[src/rtl/mul_pkg.sv]
// Opcodes and FSM state encodings for the iterative multiplier.
// The opcodes are the same ones the ALU decoder uses.
package mul_pkg;

   localparam logic [2:0] OP_MUL   = 3'b101;
   localparam logic [2:0] OP_UMULL = 3'b110;
   localparam logic [2:0] OP_SMULL = 3'b111;

   typedef enum logic [1:0] {
      S_IDLE = 2'd0,
      S_CALC = 2'd1,
      S_FIX  = 2'd2,
      S_DONE = 2'd3
   } state_t;

   function automatic logic is_mul_op(input logic [2:0] op);
      return (op == OP_MUL) || (op == OP_UMULL) || (op == OP_SMULL);
   endfunction

endpackage

[src/rtl/mul_seq_unit.sv]
// Shift-add multiplier: one partial product per cycle for WIDTH cycles, then a sign fix-up
// for SMULL, then a one-cycle done pulse with lo/hi halves and N/Z flags.
module mul_seq_unit
   import mul_pkg::*;
#(
   parameter int WIDTH = 32
) (
   input  logic             clk,
   input  logic             reset,
   input  logic             start,
   input  logic [2:0]       op,
   input  logic [WIDTH-1:0] a,
   input  logic [WIDTH-1:0] b,
   output logic             busy,
   output logic             done,
   output logic [WIDTH-1:0] result_lo,
   output logic [WIDTH-1:0] result_hi,
   output logic             flag_n,
   output logic             flag_z
);

   localparam int CW = (WIDTH > 1) ? $clog2(WIDTH) : 1;
   localparam logic [CW-1:0] CNT_LAST = CW'(WIDTH - 1);

   state_t               state_q, state_d;
   logic [2:0]           op_q, op_d;
   logic [2*WIDTH-1:0]   mcand_q, mcand_d;
   logic [WIDTH-1:0]     mplr_q, mplr_d;
   logic [2*WIDTH-1:0]   acc_q, acc_d;
   logic [CW-1:0]        cnt_q, cnt_d;
   logic                 neg_q, neg_d;
   logic [WIDTH-1:0]     result_lo_q, result_lo_d;
   logic [WIDTH-1:0]     result_hi_q, result_hi_d;
   logic                 flag_n_q, flag_n_d;
   logic                 flag_z_q, flag_z_d;

   logic                 is_smull;
   logic [WIDTH-1:0]     abs_a, abs_b;
   logic [2*WIDTH-1:0]   fixed;

   // Magnitudes are held unsigned, so the most negative operand maps onto itself correctly.
   assign is_smull = (op == OP_SMULL);
   assign abs_a    = (is_smull && a[WIDTH-1]) ? (~a + 1'b1) : a;
   assign abs_b    = (is_smull && b[WIDTH-1]) ? (~b + 1'b1) : b;
   assign fixed    = neg_q ? (~acc_q + 1'b1) : acc_q;

   always_comb begin
      state_d     = state_q;
      op_d        = op_q;
      mcand_d     = mcand_q;
      mplr_d      = mplr_q;
      acc_d       = acc_q;
      cnt_d       = cnt_q;
      neg_d       = neg_q;
      result_lo_d = result_lo_q;
      result_hi_d = result_hi_q;
      flag_n_d    = flag_n_q;
      flag_z_d    = flag_z_q;

      unique case (state_q)
         S_IDLE: begin
            if (start && is_mul_op(op)) begin
               state_d     = S_CALC;
               op_d        = op;
               mcand_d     = {{WIDTH{1'b0}}, abs_a};
               mplr_d      = abs_b;
               neg_d       = is_smull && (a[WIDTH-1] ^ b[WIDTH-1]);
               acc_d       = '0;
               cnt_d       = '0;
               result_lo_d = '0;
               result_hi_d = '0;
               flag_n_d    = 1'b0;
               flag_z_d    = 1'b0;
            end
         end
         S_CALC: begin
            // mcand_q is kept pre-shifted, equivalent to adding mcand << cnt.
            if (mplr_q[0]) begin
               acc_d = acc_q + mcand_q;
            end
            mcand_d = mcand_q << 1;
            mplr_d  = mplr_q >> 1;
            cnt_d   = cnt_q + 1'b1;
            if (cnt_q == CNT_LAST) begin
               state_d = S_FIX;
            end
         end
         S_FIX: begin
            acc_d       = fixed;
            result_lo_d = fixed[WIDTH-1:0];
            if (op_q == OP_MUL) begin
               result_hi_d = '0;
               flag_n_d    = fixed[WIDTH-1];
               flag_z_d    = (fixed[WIDTH-1:0] == '0);
            end else begin
               result_hi_d = fixed[2*WIDTH-1:WIDTH];
               flag_n_d    = fixed[2*WIDTH-1];
               flag_z_d    = (fixed == '0);
            end
            state_d = S_DONE;
         end
         S_DONE: begin
            state_d = S_IDLE;
         end
         default: begin
            state_d = S_IDLE;
         end
      endcase
   end

   always_ff @(posedge clk or negedge reset) begin
      if (!reset) begin
         state_q     <= S_IDLE;
         op_q        <= '0;
         mcand_q     <= '0;
         mplr_q      <= '0;
         acc_q       <= '0;
         cnt_q       <= '0;
         neg_q       <= 1'b0;
         result_lo_q <= '0;
         result_hi_q <= '0;
         flag_n_q    <= 1'b0;
         flag_z_q    <= 1'b0;
      end else begin
         state_q     <= state_d;
         op_q        <= op_d;
         mcand_q     <= mcand_d;
         mplr_q      <= mplr_d;
         acc_q       <= acc_d;
         cnt_q       <= cnt_d;
         neg_q       <= neg_d;
         result_lo_q <= result_lo_d;
         result_hi_q <= result_hi_d;
         flag_n_q    <= flag_n_d;
         flag_z_q    <= flag_z_d;
      end
   end

   assign busy      = (state_q != S_IDLE);
   assign done      = (state_q == S_DONE);
   assign result_lo = result_lo_q;
   assign result_hi = result_hi_q;
   assign flag_n    = flag_n_q;
   assign flag_z    = flag_z_q;

endmodule

[config.mk]
export PLATFORM = ihp-sg13g2
export DESIGN_NAME = mul_seq_unit
export DESIGN_NICKNAME = d
export VERILOG_FILES = /design/src/rtl/mul_pkg.sv /design/src/rtl/mul_seq_unit.sv
export SDC_FILE = /design/constraint.sdc
export NUM_CORES = 1
export LEC_CHECK = 0
export ABC_AREA = 0
export BUFFER_PORTS_ARGS = -buffer_cell sg13g2_buf_2
export CAP_MARGIN = 15
export CORE_MARGIN = 22
export CORE_UTILIZATION = 40
export DETAILED_ROUTE_END_ITERATION = 6
export GPL_TIMING_DRIVEN = 0
export PLACE_DENSITY_LB_ADDON = 0.2
export REMOVE_ABC_BUFFERS = 1
export SLEW_MARGIN = 30
export SYNTH_ARGS = -nofsm -noshare
export SYNTH_HDL_FRONTEND = slang
export SYNTH_SLANG_ARGS = --single-unit
[constraint.sdc]
create_clock -name clk -period 2.3 [get_ports clk]
set_input_delay 0.115 -clock clk [delete_from_list [all_inputs] [get_ports clk]]
set_output_delay 0.115 -clock clk [all_outputs]
set_load 0.02 [all_outputs]
[ihp-sg13g2_excerpts/config.mk]
# Some lines of ihp-sg13g2/config.mk
# The design's config.mk overrides what is set with ?=.
export DONT_USE_CELLS += \
sg13g2_lgcp_1 \
sg13g2_sighold \
sg13g2_slgcp_1 \
sg13g2_dfrbp_2
export IO_PLACER_V ?= Metal2
export IO_PLACER_H ?= Metal3
export CORE_MARGIN ?= 17.5
export PLACE_DENSITY ?= 0.65
export MIN_ROUTING_LAYER    ?= Metal2
export MAX_ROUTING_LAYER    ?= Metal5
[ihp-sg13g2_excerpts/tech.lef]
# Some lines of ihp-sg13g2/lef/sg13g2_tech.lef
LAYER Metal2
  TYPE ROUTING ;
  DIRECTION VERTICAL ;
  PITCH 0.48 ;
  WIDTH 0.20 ;
END Metal2
LAYER Metal3
  TYPE ROUTING ;
  DIRECTION HORIZONTAL ;
  PITCH 0.42 ;
  WIDTH 0.20 ;
END Metal3
LAYER Metal4
  TYPE ROUTING ;
  DIRECTION VERTICAL ;
  PITCH 0.48 ;
  WIDTH 0.20 ;
END Metal4
LAYER Metal5
  TYPE ROUTING ;
  DIRECTION HORIZONTAL ;
  PITCH 0.42 ;
  WIDTH 0.20 ;
END Metal5
# Some lines of ihp-sg13g2/lef/sg13g2_stdcell.lef
SITE CoreSite
  CLASS CORE ;
  SIZE 0.48 BY 3.78 ;
END CoreSite
[ihp-sg13g2_excerpts/setRC.tcl]
# Some lines of ihp-sg13g2/setRC.tcl
# kohm/um and pF/um, for estimates until the routed wires are extracted.
set_layer_rc -layer Metal2 -resistance 2.53519E-03 -capacitance 1.69121E-04
set_layer_rc -layer Metal3 -resistance 1.54329E-03 -capacitance 1.82832E-04
set_layer_rc -layer Metal4 -resistance 6.31424E-04 -capacitance 1.66454E-04
set_layer_rc -layer Metal5 -resistance 6.84051E-04 -capacitance 8.57431E-05
set_wire_rc -signal -resistance 2.07259E-03 -capacitance 1.73072E-04
set_wire_rc -clock -resistance 2.48603E-03 -capacitance 1.44812E-04
[ihp-sg13g2_excerpts/cells.lib]
/* Parts of the Liberty data used for synthesis and timing (excerpt, values as in the source). It
   holds, for a selection of cell families, the type with the most instances after synthesis of run
   1. It also covers part of the worst setup path after synthesis of run 1. Delay tables are given
   for some arcs of that path, cut to the rows and columns near its slews and loads. The other
   tables are samples, cut to their first index points. Other cells, attributes and tables are
   omitted. */
/* ihp-sg13g2/lib/sg13g2_stdcell_typ_1p20V_25C.lib */
library (sg13g2_stdcell_typ_1p20V_25C) {
  delay_model : table_lookup;
  capacitive_load_unit (1,pf);
  leakage_power_unit : "1pW";
  time_unit : "1ns";
  voltage_unit : "1V";
  input_threshold_pct_fall : 50;
  input_threshold_pct_rise : 50;
  nom_temperature : 25;
  nom_voltage : 1.2;
  output_threshold_pct_fall : 50;
  output_threshold_pct_rise : 50;
  slew_lower_threshold_pct_fall : 20;
  slew_lower_threshold_pct_rise : 20;
  slew_upper_threshold_pct_fall : 80;
  slew_upper_threshold_pct_rise : 80;
  operating_conditions (sg13g2_stdcell_typ_1p20V_25C) {
    process : 1;
    temperature : 25;
    voltage : 1.2;
  }
  lu_table_template (TIMING_DELAY_7x7ds1) {
    variable_1 : input_net_transition;
    variable_2 : total_output_net_capacitance;
  }
  power_lut_template (passive_POWER_7x1ds1) {
    variable_1 : input_transition_time;
  }
  cell (sg13g2_buf_1) {
    area : 7.2576;
    cell_leakage_power : 110.317;
    pin (X) {
      direction : "output";
      function : "A";
      max_capacitance : 0.3;
    }
    pin (A) {
      direction : "input";
      capacitance : 0.00226339;
    }
  }
  cell (sg13g2_buf_8) {
    area : 23.5872;
    pin (X) {
      direction : "output";
      function : "A";
      max_capacitance : 2.4;
      timing () {
        related_pin : "A";
        timing_sense : positive_unate;
        timing_type : combinational;
        cell_fall (TIMING_DELAY_7x7ds1) {
          index_1 ("0.0186, 0.0966, 0.174");
          index_2 ("0.001, 0.1872");
          values ( \
            "0.0630408, 0.128584", \
            "0.100198, 0.166951", \
            "0.124937, 0.193854" \
          );
        }
      }
    }
    pin (A) {
      direction : "input";
      capacitance : 0.00856578;
    }
  }
  cell (sg13g2_dfrbpq_1) {
    area : 48.9888;
    cell_leakage_power : 510.516;
    pin (Q) {
      direction : "output";
      function : "IQ";
      max_capacitance : 0.3;
    }
    pin (CLK) {
      direction : "input";
      capacitance : 0.00276968;
      internal_power () {
        rise_power (passive_POWER_7x1ds1) {
          index_1 ("0.0186, 0.0966, 0.174");
          values ( \
            "0.0110468, 0.0106605, 0.0106869" \
          );
        }
      }
    }
    pin (D) {
      direction : "input";
      capacitance : 0.00141962;
    }
    pin (RESET_B) {
      direction : "input";
      capacitance : 0.00508666;
    }
    ff (IQ,IQN) {
      clear : "RESET_B'";
      clocked_on : "CLK";
      next_state : "D";
    }
  }
  cell (sg13g2_nand4_1) {
    area : 10.8864;
    pin (Y) {
      direction : "output";
      function : "!(A*B*C*D)";
      max_capacitance : 0.3;
      timing () {
        related_pin : "C";
        timing_sense : negative_unate;
        timing_type : combinational;
        cell_fall (TIMING_DELAY_7x7ds1) {
          index_1 ("0.0186, 0.0966, 0.174, 0.3294");
          index_2 ("0.001, 0.0234, 0.039");
          values ( \
            "0.0791897, 0.257114, 0.379621", \
            "0.10484, 0.287102, 0.410026", \
            "0.122763, 0.31317, 0.436788", \
            "0.149237, 0.359991, 0.487556" \
          );
        }
      }
    }
    pin (A) {
      direction : "input";
      capacitance : 0.00287103;
    }
    pin (B) {
      direction : "input";
      capacitance : 0.00301034;
    }
    pin (C) {
      direction : "input";
      capacitance : 0.00302907;
    }
    pin (D) {
      direction : "input";
      capacitance : 0.00299934;
    }
  }
  cell (sg13g2_o21ai_1) {
    area : 9.072;
    cell_leakage_power : 126.64;
    pin (Y) {
      direction : "output";
      function : "!((A1+A2)*B1)";
      max_capacitance : 0.3;
    }
    pin (A1) {
      direction : "input";
      capacitance : 0.00337155;
    }
    pin (A2) {
      direction : "input";
      capacitance : 0.0033406;
    }
    pin (B1) {
      direction : "input";
      capacitance : 0.00320963;
    }
  }
  cell (sg13g2_or4_1) {
    area : 14.5152;
    pin (X) {
      direction : "output";
      function : "(A+B+C+D)";
      max_capacitance : 0.3;
      timing () {
        related_pin : "D";
        timing_sense : positive_unate;
        timing_type : combinational;
        cell_fall (TIMING_DELAY_7x7ds1) {
          index_1 ("0.0186, 0.0966");
          index_2 ("0.001, 0.0234");
          values ( \
            "0.140717, 0.227439", \
            "0.166576, 0.253652" \
          );
        }
      }
    }
    pin (A) {
      direction : "input";
      capacitance : 0.00258785;
    }
    pin (B) {
      direction : "input";
      capacitance : 0.00249715;
    }
    pin (C) {
      direction : "input";
      capacitance : 0.00246439;
    }
    pin (D) {
      direction : "input";
      capacitance : 0.00238229;
    }
  }
  cell (sg13g2_xnor2_1) {
    area : 14.5152;
    pin (Y) {
      direction : "output";
      function : "!(A^B)";
      max_capacitance : 0.3;
      timing () {
        related_pin : "B";
        timing_sense : non_unate;
        timing_type : combinational;
        cell_fall (TIMING_DELAY_7x7ds1) {
          index_1 ("0.0186, 0.0966");
          index_2 ("0.001, 0.0234");
          values ( \
            "0.0417193, 0.137047", \
            "0.0675306, 0.173567" \
          );
        }
      }
    }
    pin (A) {
      direction : "input";
      capacitance : 0.00562179;
    }
    pin (B) {
      direction : "input";
      capacitance : 0.00508831;
    }
  }
}
; ---- Word level (Yosys, flattened, before mapping)
; Cells that the tools add are included.
[word_totals]
reg_bits = 237
in_bits = 70
word_cells = 73
output_inout_bits = 68
[op_classes]
bitwise = 4
n_eq_ne = 11
n_reduce_logical = 18
muxes = 24
addsub = 5
[ops]
columns = cell, count
row1 = $mux W64, 4
row2 = $pmux W32 S2, 3
row3 = $pmux W64 S3, 1
row4 = $mux W32, 5
row5 = $pmux W64 S2, 1
row6 = $add A32 B1 Y32 const B, 2
row7 = $add A64 B1 Y64 const B, 1
row8 = $add A64 B64 Y64, 1
row9 = $logic_not A64 Y1, 1
row10 = $not A32 Y32, 2
row11 = $not A64 Y64, 1
row12 = $logic_not A32 Y1, 1
row13 = $eq A3 B3 Y1 const B, 4
row14 = $pmux W5 S2, 1
row15 = $pmux W2 S4, 1
row16 = $reduce_and A2 Y1, 4
row17 = $ne A2 B2 Y1 const B, 3
row18 = $reduce_bool A2 Y1, 3
row19 = $add A5 B1 Y5 const B, 1
row20 = $eq A5 B5 Y1 const B, 1
row21 = $mux W5, 1
row22 = $eq A2 B2 Y1 const B, 2
row23 = $logic_and A1 B1 Y1, 4
row24 = $mux W2, 2
row25 = other kinds (8), 12

; ---- Longest topological paths before layout
; Gate-level depths: netlist of run 1.
[logic_depth]
word_depth = 6
depth_mapped = 19
ltp_nobuf = 12

; ---- Worst setup path after synthesis of run 1
; No wires, ideal clock.
[synth_path]
path_type = reg2reg
startpoint = register acc_q[1]
endpoint = register flag_z_q (netlist: flag_z)
n_path_buf = 7
arrival_ps = 2235
stages_incl_launch_ff = 20
setup_ps = 127
slack_ps = -62
period_less_slack_ps = 2362
required_ps = 2173
cell_sequence = dfrbpq_1 -> buf_8 -> or4_1 -> buf_4 -> nor4_2 -> nand4_1 -> buf_2 -> nand3b_1 -> buf_4 -> nand2b_1 -> buf_4 -> or3_1 -> buf_4 -> or4_1 -> buf_4 -> nand2_1 -> xnor2_1 -> nor4_1 -> nand4_1 -> o21ai_1
[synth_between]
elab_chain_len = 6
word_cells_on_any_way = 7
classes_between = add/sub: 1 / mux: 3 / bitwise: 1 / reduce/logical: 2
[synth_lines]
columns = element, line
row1 = from (decl), mul_seq_unit.sv:29  ; logic [2*WIDTH-1:0] acc_q, acc_d;
row2 = from (signal assigned), mul_seq_unit.sv:117  ; acc_q <= '0;
row3 = from (signal assigned), mul_seq_unit.sv:129  ; acc_q <= acc_d;
row4 = $not A64 Y64, mul_seq_unit.sv:45  ; assign fixed = neg_q ? (~acc_q + 1'b1) : acc_q;
row5 = $add A64 B1 Y64, mul_seq_unit.sv:45
row6 = $mux W64 (*), mul_seq_unit.sv:45
row7 = $logic_not A64 Y1 or $logic_not A32 Y1 (tied branches), "mul_seq_unit.sv:98, mul_seq_unit.sv:94"
row8 = $mux W1 (*), mul_seq_unit.sv:91  ; if (op_q == OP_MUL) begin
row9 = $pmux W1 S2 (*), mul_seq_unit.sv:60  ; unique case (state_q)
row10 = to (signal assigned), mul_seq_unit.sv:135  ; flag_z_q <= flag_z_d;
row11 = to (decl), mul_seq_unit.sv:35  ; logic flag_z_q, flag_z_d;
; Every way passes the cells marked *; elsewhere a longest branch is shown, timed or not.
; A chain may end at the register's enable or synchronous reset.

; ---- Final worst setup path of run 1
[layout_path]
startpoint = register acc_q[0]
endpoint = register flag_z_q (netlist: flag_z)
; The elaborated chain is that of the path after synthesis.

; ---- Cells and area after synthesis of run 1, for the excerpt's cell types
[synth_cell_usage]
columns = cell, count, area_um2
row1 = o21ai_1, 300, 2721.6
row2 = buf_1, 273, 1981.3
row3 = dfrbpq_1, 237, 11610.3
row4 = xnor2_1, 119, 1727.3
row5 = nand4_1, 20, 217.7
row6 = or4_1, 16, 232.2
row7 = buf_8, 1, 23.6
row8 = types not in the excerpt (26), 1499, 14217.9
row9 = total, 2465, 32732.1

; ---- Worst setup path after synthesis of run 1, arc by arc
; No wires, ideal clock.
[synth_launch]
path_type = reg2reg
launch_clock_arrival_ns = 0.0000
[synth_path_arcs]
columns = cell, pins, edge_in_out, input_slew_ns, load_pF, arc_delay_ns
row1 = dfrbpq_1, CLK->Q, rise->fall, 0.0000, 0.0084, 0.1635
row2 = buf_8, A->X, fall->fall, 0.0358, 0.0204, 0.0781
row3 = or4_1, A->X, fall->fall, 0.0238, 0.0036, 0.1980
row4 = buf_4, A->X, fall->fall, 0.0438, 0.0104, 0.0811
row5 = nor4_2, D->Y, fall->rise, 0.0241, 0.0123, 0.1327
row6 = nand4_1, C->Y, rise->fall, 0.1681, 0.0026, 0.1347
row7 = buf_2, A->X, fall->fall, 0.0793, 0.0104, 0.1021
row8 = nand3b_1, A_N->Y, fall->fall, 0.0312, 0.0036, 0.0969
row9 = buf_4, A->X, fall->fall, 0.0627, 0.0157, 0.0939
row10 = nand2b_1, A_N->Y, fall->fall, 0.0285, 0.0036, 0.0776
row11 = buf_4, A->X, fall->fall, 0.0464, 0.0297, 0.0958
row12 = or3_1, A->X, fall->fall, 0.0380, 0.0036, 0.1482
row13 = buf_4, A->X, fall->fall, 0.0361, 0.0143, 0.0801
row14 = or4_1, D->X, fall->fall, 0.0266, 0.0036, 0.1532
row15 = buf_4, A->X, fall->fall, 0.0439, 0.0124, 0.0825
row16 = nand2_1, B->Y, fall->rise, 0.0256, 0.0109, 0.0578
row17 = xnor2_1, B->Y, rise->fall, 0.0670, 0.0058, 0.0795
row18 = nor4_1, A->Y, fall->rise, 0.0661, 0.0031, 0.1568
row19 = nand4_1, C->Y, rise->fall, 0.1212, 0.0033, 0.1294
row20 = o21ai_1, A1->Y, fall->rise, 0.0819, 0.0014, 0.0929
[synth_path_end]
arrival_ns = 2.2348
required_ns = 2.1725
slack_ns = -0.0623

==> results of run 1 <==
state kept, by name, summed over array words and instances (netlist names):
signal / count
acc_q: 64
op_q: 3
result_lo: 32
mcand_q: 64
cnt_q: 5
flag_z: 1
neg_q: 1
mplr_q: 32
state_q: 2
flag_n: 1
result_hi: 32
layer usage:
layer	wire, µm	vias to the layer above	GRT usage
Metal3	40400	681	0.1692
Metal1	-	9186	-
Metal2	43020	8801	0.2469
Metal4	4705	2	0.005017
Metal5	9	-	0
worst max-delay path, cell delays in order, from the launching register on:
cell	delay, ns
sg13g2_dfrbpq_2	0.18
sg13g2_buf_8	0.07
sg13g2_or4_1	0.24
sg13g2_nor4_2	0.15
sg13g2_nand4_1	0.21
sg13g2_nand3b_1	0.15
sg13g2_buf_4	0.11
sg13g2_buf_1	0.08
sg13g2_buf_8	0.08
sg13g2_buf_8	0.08
sg13g2_or3_2	0.18
sg13g2_nand2b_2	0.12
sg13g2_and2_2	0.12
sg13g2_nor3_1	0.10
sg13g2_o21ai_1	0.20
sg13g2_nor4_2	0.13
sg13g2_nand4_1	0.23
sg13g2_o21ai_1	0.14
metrics by stage:
step,TNS (ns),setup WS [ns],cells,util,instance area [µm²]
3_3_place_gp,-879.43,-6.913,2288,0.3899,31570
2_1_floorplan,-163.18,-2.493,2151,-,30330
5_1_grt,-13.21,-0.5893,2765,0.4674,37840
3_5_place_dp,-57.67,-1.269,2566,0.4148,33590
6_report,-5.358,-0.4078,2765,0.4674,37840
4_1_cts,-4.760,-0.3833,2719,0.4544,36790
final timing paths:
| kind | start | cells after the start | endpoint |
|---|---|---|---|
| worst max-delay path | acc_q[0] | 17 | flag_z |
| worst min-delay path | b[8] | 3 | mplr_q[8] |
| worst max register to register | acc_q[0] | 17 | flag_z |
| worst min register to register | result_hi[26] | 2 | result_hi[26] |
| max in group asynchronous | reset | 6 | mplr_q[0] |
| min in group asynchronous | reset | 3 | acc_q[46] |
where the power goes:
| group | switching (W) | internal (W) | total [W] |
|---|---|---|---|
| logic | 0.00487 | 0.00331 | 0.00819 |
| registers | 0.000861 | 0.00738 | 0.00824 |
| clock network | 0.00137 | 0.00263 | 0.00399 |
placed cells by master, fill, tap and decap left out, drive strengths merged, types with 57 or more instances in the layout:
cell type,Yosys,final
dfrbpq,237,237
nand2,198,198
o21ai,300,300
a21o,77,77
or2,58,58
inv,138,138
nor2,218,218
a22oi,136,136
buf,314,614
and2,57,57
nor3,92,92
xor2,83,83
a21oi,129,129
xnor2,119,119
what timing repair did:
action / 4_1_cts / 5_1_grt
pin swaps: 51 / 100
setup buffers: 192 / 88
gates resized for setup: 94 / 139
setup endpoints to repair: 113 / 104
cell type report:
cell class | instances | share of cell area
Clock buffer | 42 | 0.04977
Sequential cell | 237 | 0.3075
Inverter | 138 | 0.01990
Multi-Input combinational cell | 1776 | 0.4859
Timing Repair Buffer | 572 | 0.1369
logic make-up (layout without fill, tap and decap cells):
| logic type | count (synthesis) | after routing | synth area share |
|---|---|---|---|
| XOR/XNOR | 202 | 202 | 0.08958 |
| flip-flops | 237 | 237 | 0.3547 |
| buffers and inverters | 452 | 752 | 0.09662 |
| AND/OR/NAND/NOR | 868 | 868 | 0.2347 |
| multiplexers | 15 | 15 | 0.008315 |
| AO/OA/AOI/OAI | 691 | 691 | 0.2161 |
==> load_flow_metrics.sql, run 1 <==
INSERT INTO impl_metrics (metric_group, metric, value, unit) VALUES
('run_status', 'run_status', 'finished, violations left', ''),
('run_status', 'violations', 'negative setup slack', ''),
('floorplanning', 'well_tap_count', '0', ''),
('worst_setup_path', 'maximum_fanout_encountered_on_the_critical_timing_path', '5', ''),
('drt', 'wire_per_inst', '31.87', 'µm'),
('drt', 'detail-route-antenna-nets', '0', ''),
('drt', 'drc', '0', ''),
('worst_setup_path', 'path_class', 'reg -> reg', ''),
('drt', 'routed_wirelength', '88.13', 'mm'),
('timing', 'layout_min_cycle_time', '2.708', 'ns'),
('timing', 'finalHoldViolations', '0', ''),
('worst_setup_path', 'setup.reg_to_reg.worst_slack', '-0.41', 'ns'),
('drt', 'drt_iter0_drc', '1185', ''),
('synth', 'postSynthAreaPerCell', '13.28', 'µm²'),
('synth', 'synth_cell_type_count', '33', ''),
('global_route', 'global_route_wire_length_before_repair', '130.5', 'mm'),
('place', 'routabilityCongestion', '0.5320', ''),
('final_layout', 'post_route_cells_drive_above_1_share', '0.1454', ''),
('clocking', 'cts-root-buf', 'sg13g2_buf_16', ''),
('timing', 'timing.slew.headroom', '0.8543', ''),
('synth', 'post_synth_inst_count', '2465', ''),
('place', 'place.port_buffers', '137', ''),
('place', 'detailed_place_hpwl', '67.60', 'mm'),
('clocking', 'tritoncts.num_buffers', '39', ''),
('synth', 'post_synth_main_area_contributors', 'sg13g2_dfrbpq_1, sg13g2_o21ai_1, sg13g2_buf_1, sg13g2_xnor2_1, sg13g2_nor2_1', ''),
('floorplanning', 'chip_height', '330.1', 'µm'),
('synth', 'netlist_area_before_placement', '32740', 'µm²'),
('timing', 'finalSetupViolCount', '42', ''),
('pwr', 'worst_ir_drop_vdd', '7565', 'µV'),
('timing', 'worst-slew-pin-transition', '0.3655', 'ns'),
('worst_setup_path', 'end_kind', 'flop', ''),
('clocking', 'clk_path_buf_depth', '3', ''),
('drt', 'route.vias.total', '18670', ''),
('synth', 'synth-seq-cells', '237', ''),
('timing', 'layout_setup_ws', '-0.4078', 'ns'),
('final_layout', 'final.fill_count', '4954', ''),
('worst_setup_path', 'critical_path.startpoint_type', 'flop', ''),
('final_layout', 'sequential_cell_area', '11640', 'µm²'),
('drt', 'ratio_of_routed_vias_to_standard_cells', '6.752', ''),
('timing', 'max_fanout_violation_count', '0', ''),
('clocking', 'cts.hold.buffers_added', '0', ''),
('timing', 'timing.final.max_slew_violations', '0', ''),
('clocking', 'cts_tree', 'built', ''),
('timing', 'finClkSkew', '0.007417', 'ns'),
('worst_setup_path', 'worst_ep_arrival_time', '2.84', 'ns'),
('timing', 'rsz_0062_raised_after_global_routing', 'true', ''),
('global_route', 'grt_max_degree', '9', ''),
('floorplanning', 'design.die.area', '109000', 'µm²'),
('floorplanning', 'i_o_pins', '138', ''),
('final_layout', 'antenna_cells_inserted', '0', ''),
('synth', 'post-synth-top-area-cell', 'sg13g2_dfrbpq_1', ''),
('floorplanning', 'placement_row_count', '75', ''),
('synth', 'netlist.area_leader.share', '0.3547', ''),
('global_route', 'vias_in_the_first_global_route', '18080', ''),
('flow_run', 'timing.max_cap.violations', '0', ''),
('synth', 'synth_top_cells_by_count', 'sg13g2_o21ai_1, sg13g2_buf_1, sg13g2_dfrbpq_1, sg13g2_nor2_1, sg13g2_nand2_1', ''),
('global_route', 'grt_remaining_overflow', '0', ''),
('final_layout', 'finalNetCount', '2834', ''),
('pwr', 'power_density', '539.6', 'nW/µm²'),
('synth', 'yosys_warnings', '1', ''),
('pwr', 'p_leak', '2889', 'nW'),
('final_layout', 'multi_input_comb_area', '18390', 'µm²'),
('pwr', 'p_total', '0.02042', 'W'),
('clocking', 'cts.htree.levels', '3', ''),
('clocking', 'clock-sinks', '237', ''),
('synth', 'ys_dominant_reg_cell', 'sg13g2_dfrbpq_1', ''),
('worst_setup_path', 'worst-endpoint-required', '2.43', 'ns'),
('global_route', 'initial_antenna_violation_count', '0', ''),
('floorplanning', 'fp.dieW', '330.1', 'µm'),
('min_path', 'hp-class', 'in -> reg', ''),
('global_route', 'grt_use_total', '0.1032', ''),
('final_layout', 'syn2layout_area_growth', '15.60', '%'),
('timing', 'period_share', '1.177', ''),
('timing', 'clock.fmax', '369.3', 'MHz'),
('clocking', 'clk_pin_slew_worst_paths', '0.02', 'ns'),
('floorplanning', 'initial_core_utilization', '0.4043', ''),
('clocking', 'worst_skew_pair.late_latency', '0.27', 'ns'),
('synth', 'synth-seq-area-share', '0.3547', ''),
('drt', 'first_pass_iters', '5', ''),
('timing', 'hold_ws', '0.07606', 'ns'),
('floorplanning', 'core_outline_area', '80970', 'µm²'),
('synth', 'yosys.cell_count.top_type', 'sg13g2_o21ai_1', '');
No activity file was read; power rests on OpenSTA's default activity.
==> run 2: changes to the inputs <==
Settings changed: MAX_ROUTING_LAYER set to Metal4.
==> load_flow_metrics.sql, run 2 (synthesized netlist as in run 1, its figures left out) <==
INSERT INTO impl_metrics (metric_group, metric, value, unit) VALUES
('run_status', 'run_status', 'finished, violations left', ''),
('run_status', 'violations', 'negative setup slack', ''),
('clocking', 'tritoncts.num_buffers', '39', ''),
('final_layout', 'finalNetCount', '2833', ''),
('final_layout', 'final_cell_mix', 'sg13g2_buf_1, sg13g2_o21ai_1, sg13g2_dfrbpq_1, sg13g2_buf_2, sg13g2_nor2_1', ''),
('min_path', 'worst_hold_stages', '2', ''),
('timing', 'timing.final.max_slew_violations', '0', ''),
('global_route', 'initial_antenna_violation_count', '0', ''),
('timing', 'clock.fmax', '374.1', 'MHz'),
('worst_setup_path', 'end_kind', 'flop', ''),
('clocking', 'clk_pin_slew_worst_paths', '0.03', 'ns'),
('drt', 'wire_per_inst', '31.77', 'µm'),
('worst_setup_path', 'setup.reg_to_reg.worst_slack', '-0.37', 'ns'),
('flow_run', 'timing.max_cap.violations', '0', ''),
('floorplanning', 'core_outline_area', '80970', 'µm²'),
('drt', 'routed_wirelength', '87.82', 'mm'),
('clocking', 'cts-root-buf', 'sg13g2_buf_16', ''),
('drt', 'ratio_of_routed_vias_to_standard_cells', '6.775', ''),
('min_path', 'hp-class', 'in -> reg', ''),
('global_route', 'vias_in_the_first_global_route', '18190', ''),
('final_layout', 'syn2layout_area_growth', '15.19', '%'),
('drt', 'first_pass_iters', '6', ''),
('final_layout', 'post_route_cells_drive_above_1_share', '0.1415', ''),
('floorplanning', 'fp.dieW', '330.1', 'µm'),
('floorplanning', 'i_o_pins', '138', ''),
('worst_setup_path', 'cpMostUsedCell', 'sg13g2_buf_8', ''),
('floorplanning', 'chip_height', '330.1', 'µm'),
('floorplanning', 'initial_core_utilization', '0.4043', ''),
('worst_setup_path', 'critical_path.reg2reg.endpoint', 'flag_z', ''),
('timing', 'layout_min_cycle_time', '2.673', 'ns'),
('clocking', 'cts.hold.buffers_added', '0', ''),
('pwr', 'power_density', '539.2', 'nW/µm²'),
('timing', 'finalHoldViolations', '0', ''),
('place', 'dpl_worst_slack', '-1.269', 'ns'),
('final_layout', 'layout_commonest_cell', 'sg13g2_buf_1', ''),
('timing', 'finalSetupViolCount', '49', ''),
('clocking', 'clock-sinks', '237', ''),
('timing', 'hold_ws', '0.07146', 'ns'),
('pwr', 'worst_ir_drop_vdd', '7632', 'µV'),
('drt', 'drt_iter0_drc', '1201', ''),
('worst_setup_path', 'maximum_fanout_encountered_on_the_critical_timing_path', '5', ''),
('drt', 'route.metal4.wl', '5.041', 'mm'),
('worst_setup_path', 'critical_path.startpoint_type', 'flop', ''),
('final_layout', 'antenna_cells_inserted', '0', ''),
('worst_setup_path', 'worst-endpoint-required', '2.43', 'ns'),
('final_layout', 'final.fill_count', '4969', ''),
('worst_setup_path', 'path_class', 'reg -> reg', ''),
('clocking', 'cts.htree.levels', '3', ''),
('drt', 'detail-route-antenna-nets', '0', ''),
('place', 'routabilityCongestion', '0.6612', ''),
('worst_setup_path', 'cp_cell_sequence', 'buf_8, or4_1, nor4_2, nand4_1, nand3b_1, buf_4, buf_1, buf_8, buf_8, or3_2, nand2b_2, and2_2, nor3_1, o21ai_1, nor4_2, nand4_1, o21ai_1', ''),
('timing', 'max_fanout_violation_count', '0', ''),
('floorplanning', 'design.die.area', '109000', 'µm²'),
('timing', 'worst-slew-pin-transition', '0.3739', 'ns'),
('final_layout', 'largestRegisters', 'acc_q (64), mcand_q (64)', ''),
('drt', 'wl_metal3', '40.52', 'mm'),
('clocking', 'cts_tree', 'built', ''),
('global_route', 'grt_use_total', '0.1428', ''),
('floorplanning', 'placement_row_count', '75', ''),
('timing', 'rsz_0062_raised_after_global_routing', 'true', ''),
('timing', 'layout_setup_ws', '-0.3729', 'ns'),
('global_route', 'grt_max_degree', '9', ''),
('worst_setup_path', 'worst_ep_arrival_time', '2.81', 'ns'),
('min_path', 'worst_hold_path.endpoint', 'op_q[1]', ''),
('drt', 'route.vias.total', '18730', ''),
('final_layout', 'utilization', '0.4657', ''),
('place', 'place.port_buffers', '137', ''),
('timing', 'timing.slew.headroom', '0.8509', ''),
('pwr', 'p_leak', '2892', 'nW'),
('worst_setup_path', 'crit-reg2reg-launch', 'acc_q[0]', ''),
('drt', 'wl_metal2', '42.26', 'mm'),
('place', 'detailed_place_hpwl', '67.60', 'mm'),
('timing', 'period_share', '1.162', ''),
('drt', 'drc', '0', ''),
('min_path', 'hold_path_start', 'op[1]', ''),
('global_route', 'grt_remaining_overflow', '0', ''),
('worst_setup_path', 'path_depth_of_the_worst_reg2reg_path', '17', ''),
('global_route', 'global_route_wire_length_before_repair', '130.8', 'mm'),
('clocking', 'clk_path_buf_depth', '3', ''),
('worst_setup_path', 'cell_with_the_biggest_individual_delay_on_the_critical_path', 'sg13g2_or4_1', ''),
('timing', 'finClkSkew', '0.009383', 'ns'),
('floorplanning', 'well_tap_count', '0', ''),
('clocking', 'worst_skew_pair.late_latency', '0.27', 'ns'),
('worst_setup_path', 'timing.critical_path.slowest_cell_delay', '0.24', 'ns');
run 2: worst max-delay path: cells and delay by family, from the launching register on:
family	cells	cell delay [ns]
buf+inv	5	0.42
simple gates	10	1.61
compound gates	2	0.31
flops	1	0.18
run 2: worst max-delay path by stage:
stage               cells past startpoint   endpoint  slack, ns       start
floorplan                               7  acc_q[62]      -2.49  state_q[0]
finish                                 17     flag_z      -0.37    acc_q[0]
detailed placement                     14     flag_z      -1.27    acc_q[0]
global placement                        8  acc_q[52]      -6.91  state_q[0]
global route                           15     flag_z      -0.60    acc_q[0]
CTS                                    15     flag_z      -0.38    acc_q[2]
run 2: timing repair:
action                     4_1_cts  5_1_grt
setup endpoints to repair      113      103
resized for setup               94      128
setup buffers                  192       86
hold endpoints to repair         0        0
pin swaps                       51      100
run 2: where the power goes:
part           internal, W  switching (W)
sequential         0.00737       0.000850
combinational      0.00326        0.00486
clock              0.00263        0.00136
total               0.0133        0.00707
run 2: per-stage QoR:
stage | area (µm²) | total power (W) | TNS, ns | instances
floorplan | 30330 | 0.01291 | -163.18 | 2151
detailed placement | 33590 | 0.01540 | -57.67 | 2566
global placement | 31570 | 0.01491 | -879.43 | 2288
finish | 37710 | 0.02033 | -5.948 | 2764
global route | 37710 | 0.02142 | -12.89 | 2764
CTS | 36790 | 0.01982 | -4.760 | 2719
run 2: final cells by class:
class | count | area [µm²] | share of cell area
multi-input combinational | 1776 | 18380 | 0.4874
sequential | 237 | 11630 | 0.3085
timing repair buffer | 571 | 5060 | 0.1342
clock buffer | 42 | 1883 | 0.04994
inverter | 138 | 753.0 | 0.01997
run 2: layer usage:
metal / track usage / share of wire / up-vias
Metal5: - / 0 / -
Metal1: - / - / 9189
Metal3: 0.1693 / 0.46 / 749
Metal2: 0.2471 / 0.48 / 8788
Metal4: 0.005096 / 0.057 / 0
==> run 3: changes to the inputs <==
Settings changed: GPL_ROUTABILITY_DRIVEN set to 1.
Clock period 2.3 ns to 3.35 ns, I/O delays scaled along.
==> load_flow_metrics.sql, run 3 (synthesized netlist as in run 1, its figures left out) <==
INSERT INTO impl_metrics (metric_group, metric, value, unit) VALUES
('run_status', 'run_status', 'completed', ''),
('final_layout', 'final_cell_mix', 'sg13g2_o21ai_1, sg13g2_buf_1, sg13g2_dfrbpq_1, sg13g2_nor2_1, sg13g2_nand2_1', ''),
('clocking', 'tritoncts.num_buffers', '39', ''),
('floorplanning', 'placement_row_count', '75', ''),
('final_layout', 'post_route_cells_drive_above_1_share', '0.07683', ''),
('worst_setup_path', 'cp_cell_sequence', 'buf_1, or4_1, nor4_2, nand4_1, nand3b_1, buf_4, buf_1, or3_2, nand2b_1, and2_1, nor3_1, o21ai_1, nor4_1, nand4_1, o21ai_1', ''),
('global_route', 'vias_in_the_first_global_route', '17690', ''),
('flow_run', 'timing.max_cap.violations', '0', ''),
('worst_setup_path', 'cell_with_the_biggest_individual_delay_on_the_critical_path', 'sg13g2_or4_1', ''),
('final_layout', 'antenna_cells_inserted', '0', ''),
('floorplanning', 'well_tap_count', '0', ''),
('timing', 'hold_ws', '0.1313', 'ns'),
('drt', 'ratio_of_routed_vias_to_standard_cells', '6.861', ''),
('timing', 'finalHoldViolations', '0', ''),
('worst_setup_path', 'timing.critical_path.slowest_cell_delay', '0.29', 'ns'),
('clocking', 'cts_tree', 'built', ''),
('min_path', 'hp-class', 'in -> reg', ''),
('global_route', 'grt_max_degree', '9', ''),
('timing', 'rsz_0062_raised_after_global_routing', 'false', ''),
('timing', 'clock.fmax', '320.8', 'MHz'),
('floorplanning', 'fp.dieW', '330.1', 'µm'),
('timing', 'layout_min_cycle_time', '3.117', 'ns'),
('floorplanning', 'design.die.area', '109000', 'µm²'),
('worst_setup_path', 'end_kind', 'flop', ''),
('place', 'place.port_buffers', '137', ''),
('pwr', 'power_density', '376.4', 'nW/µm²'),
('drt', 'drc', '0', ''),
('worst_setup_path', 'worst_path_dominant_cell_family', 'simple AND/OR/NAND/NOR gates', ''),
('worst_setup_path', 'path_depth_of_the_worst_reg2reg_path', '15', ''),
('final_layout', 'finalNetCount', '2685', ''),
('worst_setup_path', 'crit-reg2reg-launch', 'acc_q[0]', ''),
('timing', 'period_share', '0.9306', ''),
('floorplanning', 'chip_height', '330.1', 'µm'),
('place', 'detailed_place_hpwl', '67.60', 'mm'),
('floorplanning', 'i_o_pins', '138', ''),
('pwr', 'p_leak', '2991', 'nW'),
('clocking', 'clk_path_buf_depth', '3', ''),
('timing', 'worst-slew-pin-transition', '0.5727', 'ns'),
('worst_setup_path', 'critical_path.reg2reg.endpoint', 'flag_z', ''),
('global_route', 'grt_remaining_overflow', '0', ''),
('worst_setup_path', 'buffers_inverters_on_critical_path', '3', ''),
('place', 'placed_cells', '2566', ''),
('place', 'placed_inst_area', '33590', 'µm²'),
('final_layout', 'syn2layout_area_growth', '8.585', '%'),
('worst_setup_path', 'path_class', 'reg -> reg', ''),
('worst_setup_path', 'maximum_fanout_encountered_on_the_critical_timing_path', '8', ''),
('drt', 'wire_per_inst', '32.65', 'µm'),
('global_route', 'initial_antenna_violation_count', '0', ''),
('timing', 'finClkSkew', '0.009276', 'ns'),
('drt', 'route.vias.total', '17950', ''),
('final_layout', 'stdcell_area', '35550', 'µm²'),
('timing', 'timing.slew.headroom', '0.7716', ''),
('clocking', 'worst_skew_pair.late_latency', '0.27', 'ns'),
('worst_setup_path', 'startpoint', 'acc_q[0]', ''),
('floorplanning', 'core_outline_area', '80970', 'µm²'),
('final_layout', 'largestRegisters', 'acc_q (64), mcand_q (64)', ''),
('final_layout', 'post_layout_nonfiller_instances', '2616', ''),
('worst_setup_path', 'worstSetupPathDepth', '15', ''),
('worst_setup_path', 'endpoint', 'flag_z', ''),
('final_layout', 'layout_commonest_cell', 'sg13g2_o21ai_1', ''),
('drt', 'routed_wirelength', '85.40', 'mm'),
('place', 'routabilityCongestion', '0.6612', ''),
('drt', 'drt_iter0_drc', '1071', ''),
('worst_setup_path', 'worst-endpoint-required', '3.48', 'ns'),
('drt', 'first_pass_iters', '6', ''),
('final_layout', 'final.fill_count', '5085', ''),
('clocking', 'cts.hold.buffers_added', '0', ''),
('timing', 'max_fanout_violation_count', '0', ''),
('worst_setup_path', 'setup.reg_to_reg.worst_slack', '0.23', 'ns'),
('timing', 'timing.final.max_slew_violations', '0', ''),
('clocking', 'clock-sinks', '237', ''),
('drt', 'detail-route-antenna-nets', '0', ''),
('floorplanning', 'initial_core_utilization', '0.4043', ''),
('pwr', 'worst_ir_drop_vdd', '5305', 'µV'),
('worst_setup_path', 'worst_ep_arrival_time', '3.25', 'ns'),
('global_route', 'global_route_wire_length_before_repair', '127.4', 'mm'),
('timing', 'finalSetupViolCount', '0', ''),
('worst_setup_path', 'critical_path.startpoint_type', 'flop', ''),
('clocking', 'cts.htree.levels', '3', ''),
('clocking', 'clk_pin_slew_worst_paths', '0.02', 'ns'),
('clocking', 'cts-root-buf', 'sg13g2_buf_16', ''),
('global_route', 'grt_use_total', '0.1394', '');
-- run 3: worst min-delay path by stage --
stage                        startpoint            end  slack (ns)  depth (start not counted)
after floorplan                   reset       acc_q[0]        0.26                          0
after global placement    result_hi[26]  result_hi[26]        0.27                          2
after detailed placement   result_hi[3]   result_hi[3]        0.28                          2
after CTS                         b[24]     mplr_q[24]        0.08                          3
after global routing              b[24]     mplr_q[24]        0.08                          3
final                              b[8]      mplr_q[8]        0.13                          3
-- run 3: repair_timing --
item / 4_1_cts / 5_1_grt
setup endpoints to repair: 1 / 4
gates resized for setup: 0 / 4
setup buffers: 2 / 6
pin swaps: 0 / 3
-- run 3: worst min-delay path, cell delays in order --
cell and delay [ns]:
sg13g2_buf_2 0.06, sg13g2_xnor2_1 0.08, sg13g2_o21ai_1 0.05
-- run 3: area by class of cell --
type / instances / area [µm²] / area share
timing repair buffer: 423 / 3331 / 0.09371
clock buffer: 42 / 1883 / 0.05298
sequential: 237 / 11610 / 0.3266
inverter: 138 / 751.2 / 0.02113
multi-input combinational: 1776 / 17970 / 0.5056
-- run 3: where the power goes --
group          switching [W]  internal (W)  total [W]
clock               0.000934       0.00180    0.00274
sequential          0.000534       0.00505    0.00558
combinational        0.00318       0.00187    0.00506
-- run 3: routing by layer --
metal,wire (µm),track usage,vias to the layer above
Metal5,0,-,-
Metal4,3874,0.004108,0
Metal3,40090,0.1677,562
Metal2,41430,0.2389,8499
Metal1,-,-,8888
-- run 3: per-stage QoR --
stage	setup slack [ns]	power, W	TNS (ns)	util
5_1_grt	0.01527	0.01411	0	0.4390
4_1_cts	0.01159	0.01332	0	0.4383
6_report	0.2326	0.01338	0	0.4390
2_1_floorplan	-1.443	0.008867	-37.57	-
3_3_place_gp	-5.863	0.01024	-439.62	0.3899
3_5_place_dp	-0.2188	0.01057	-0.2188	0.4148
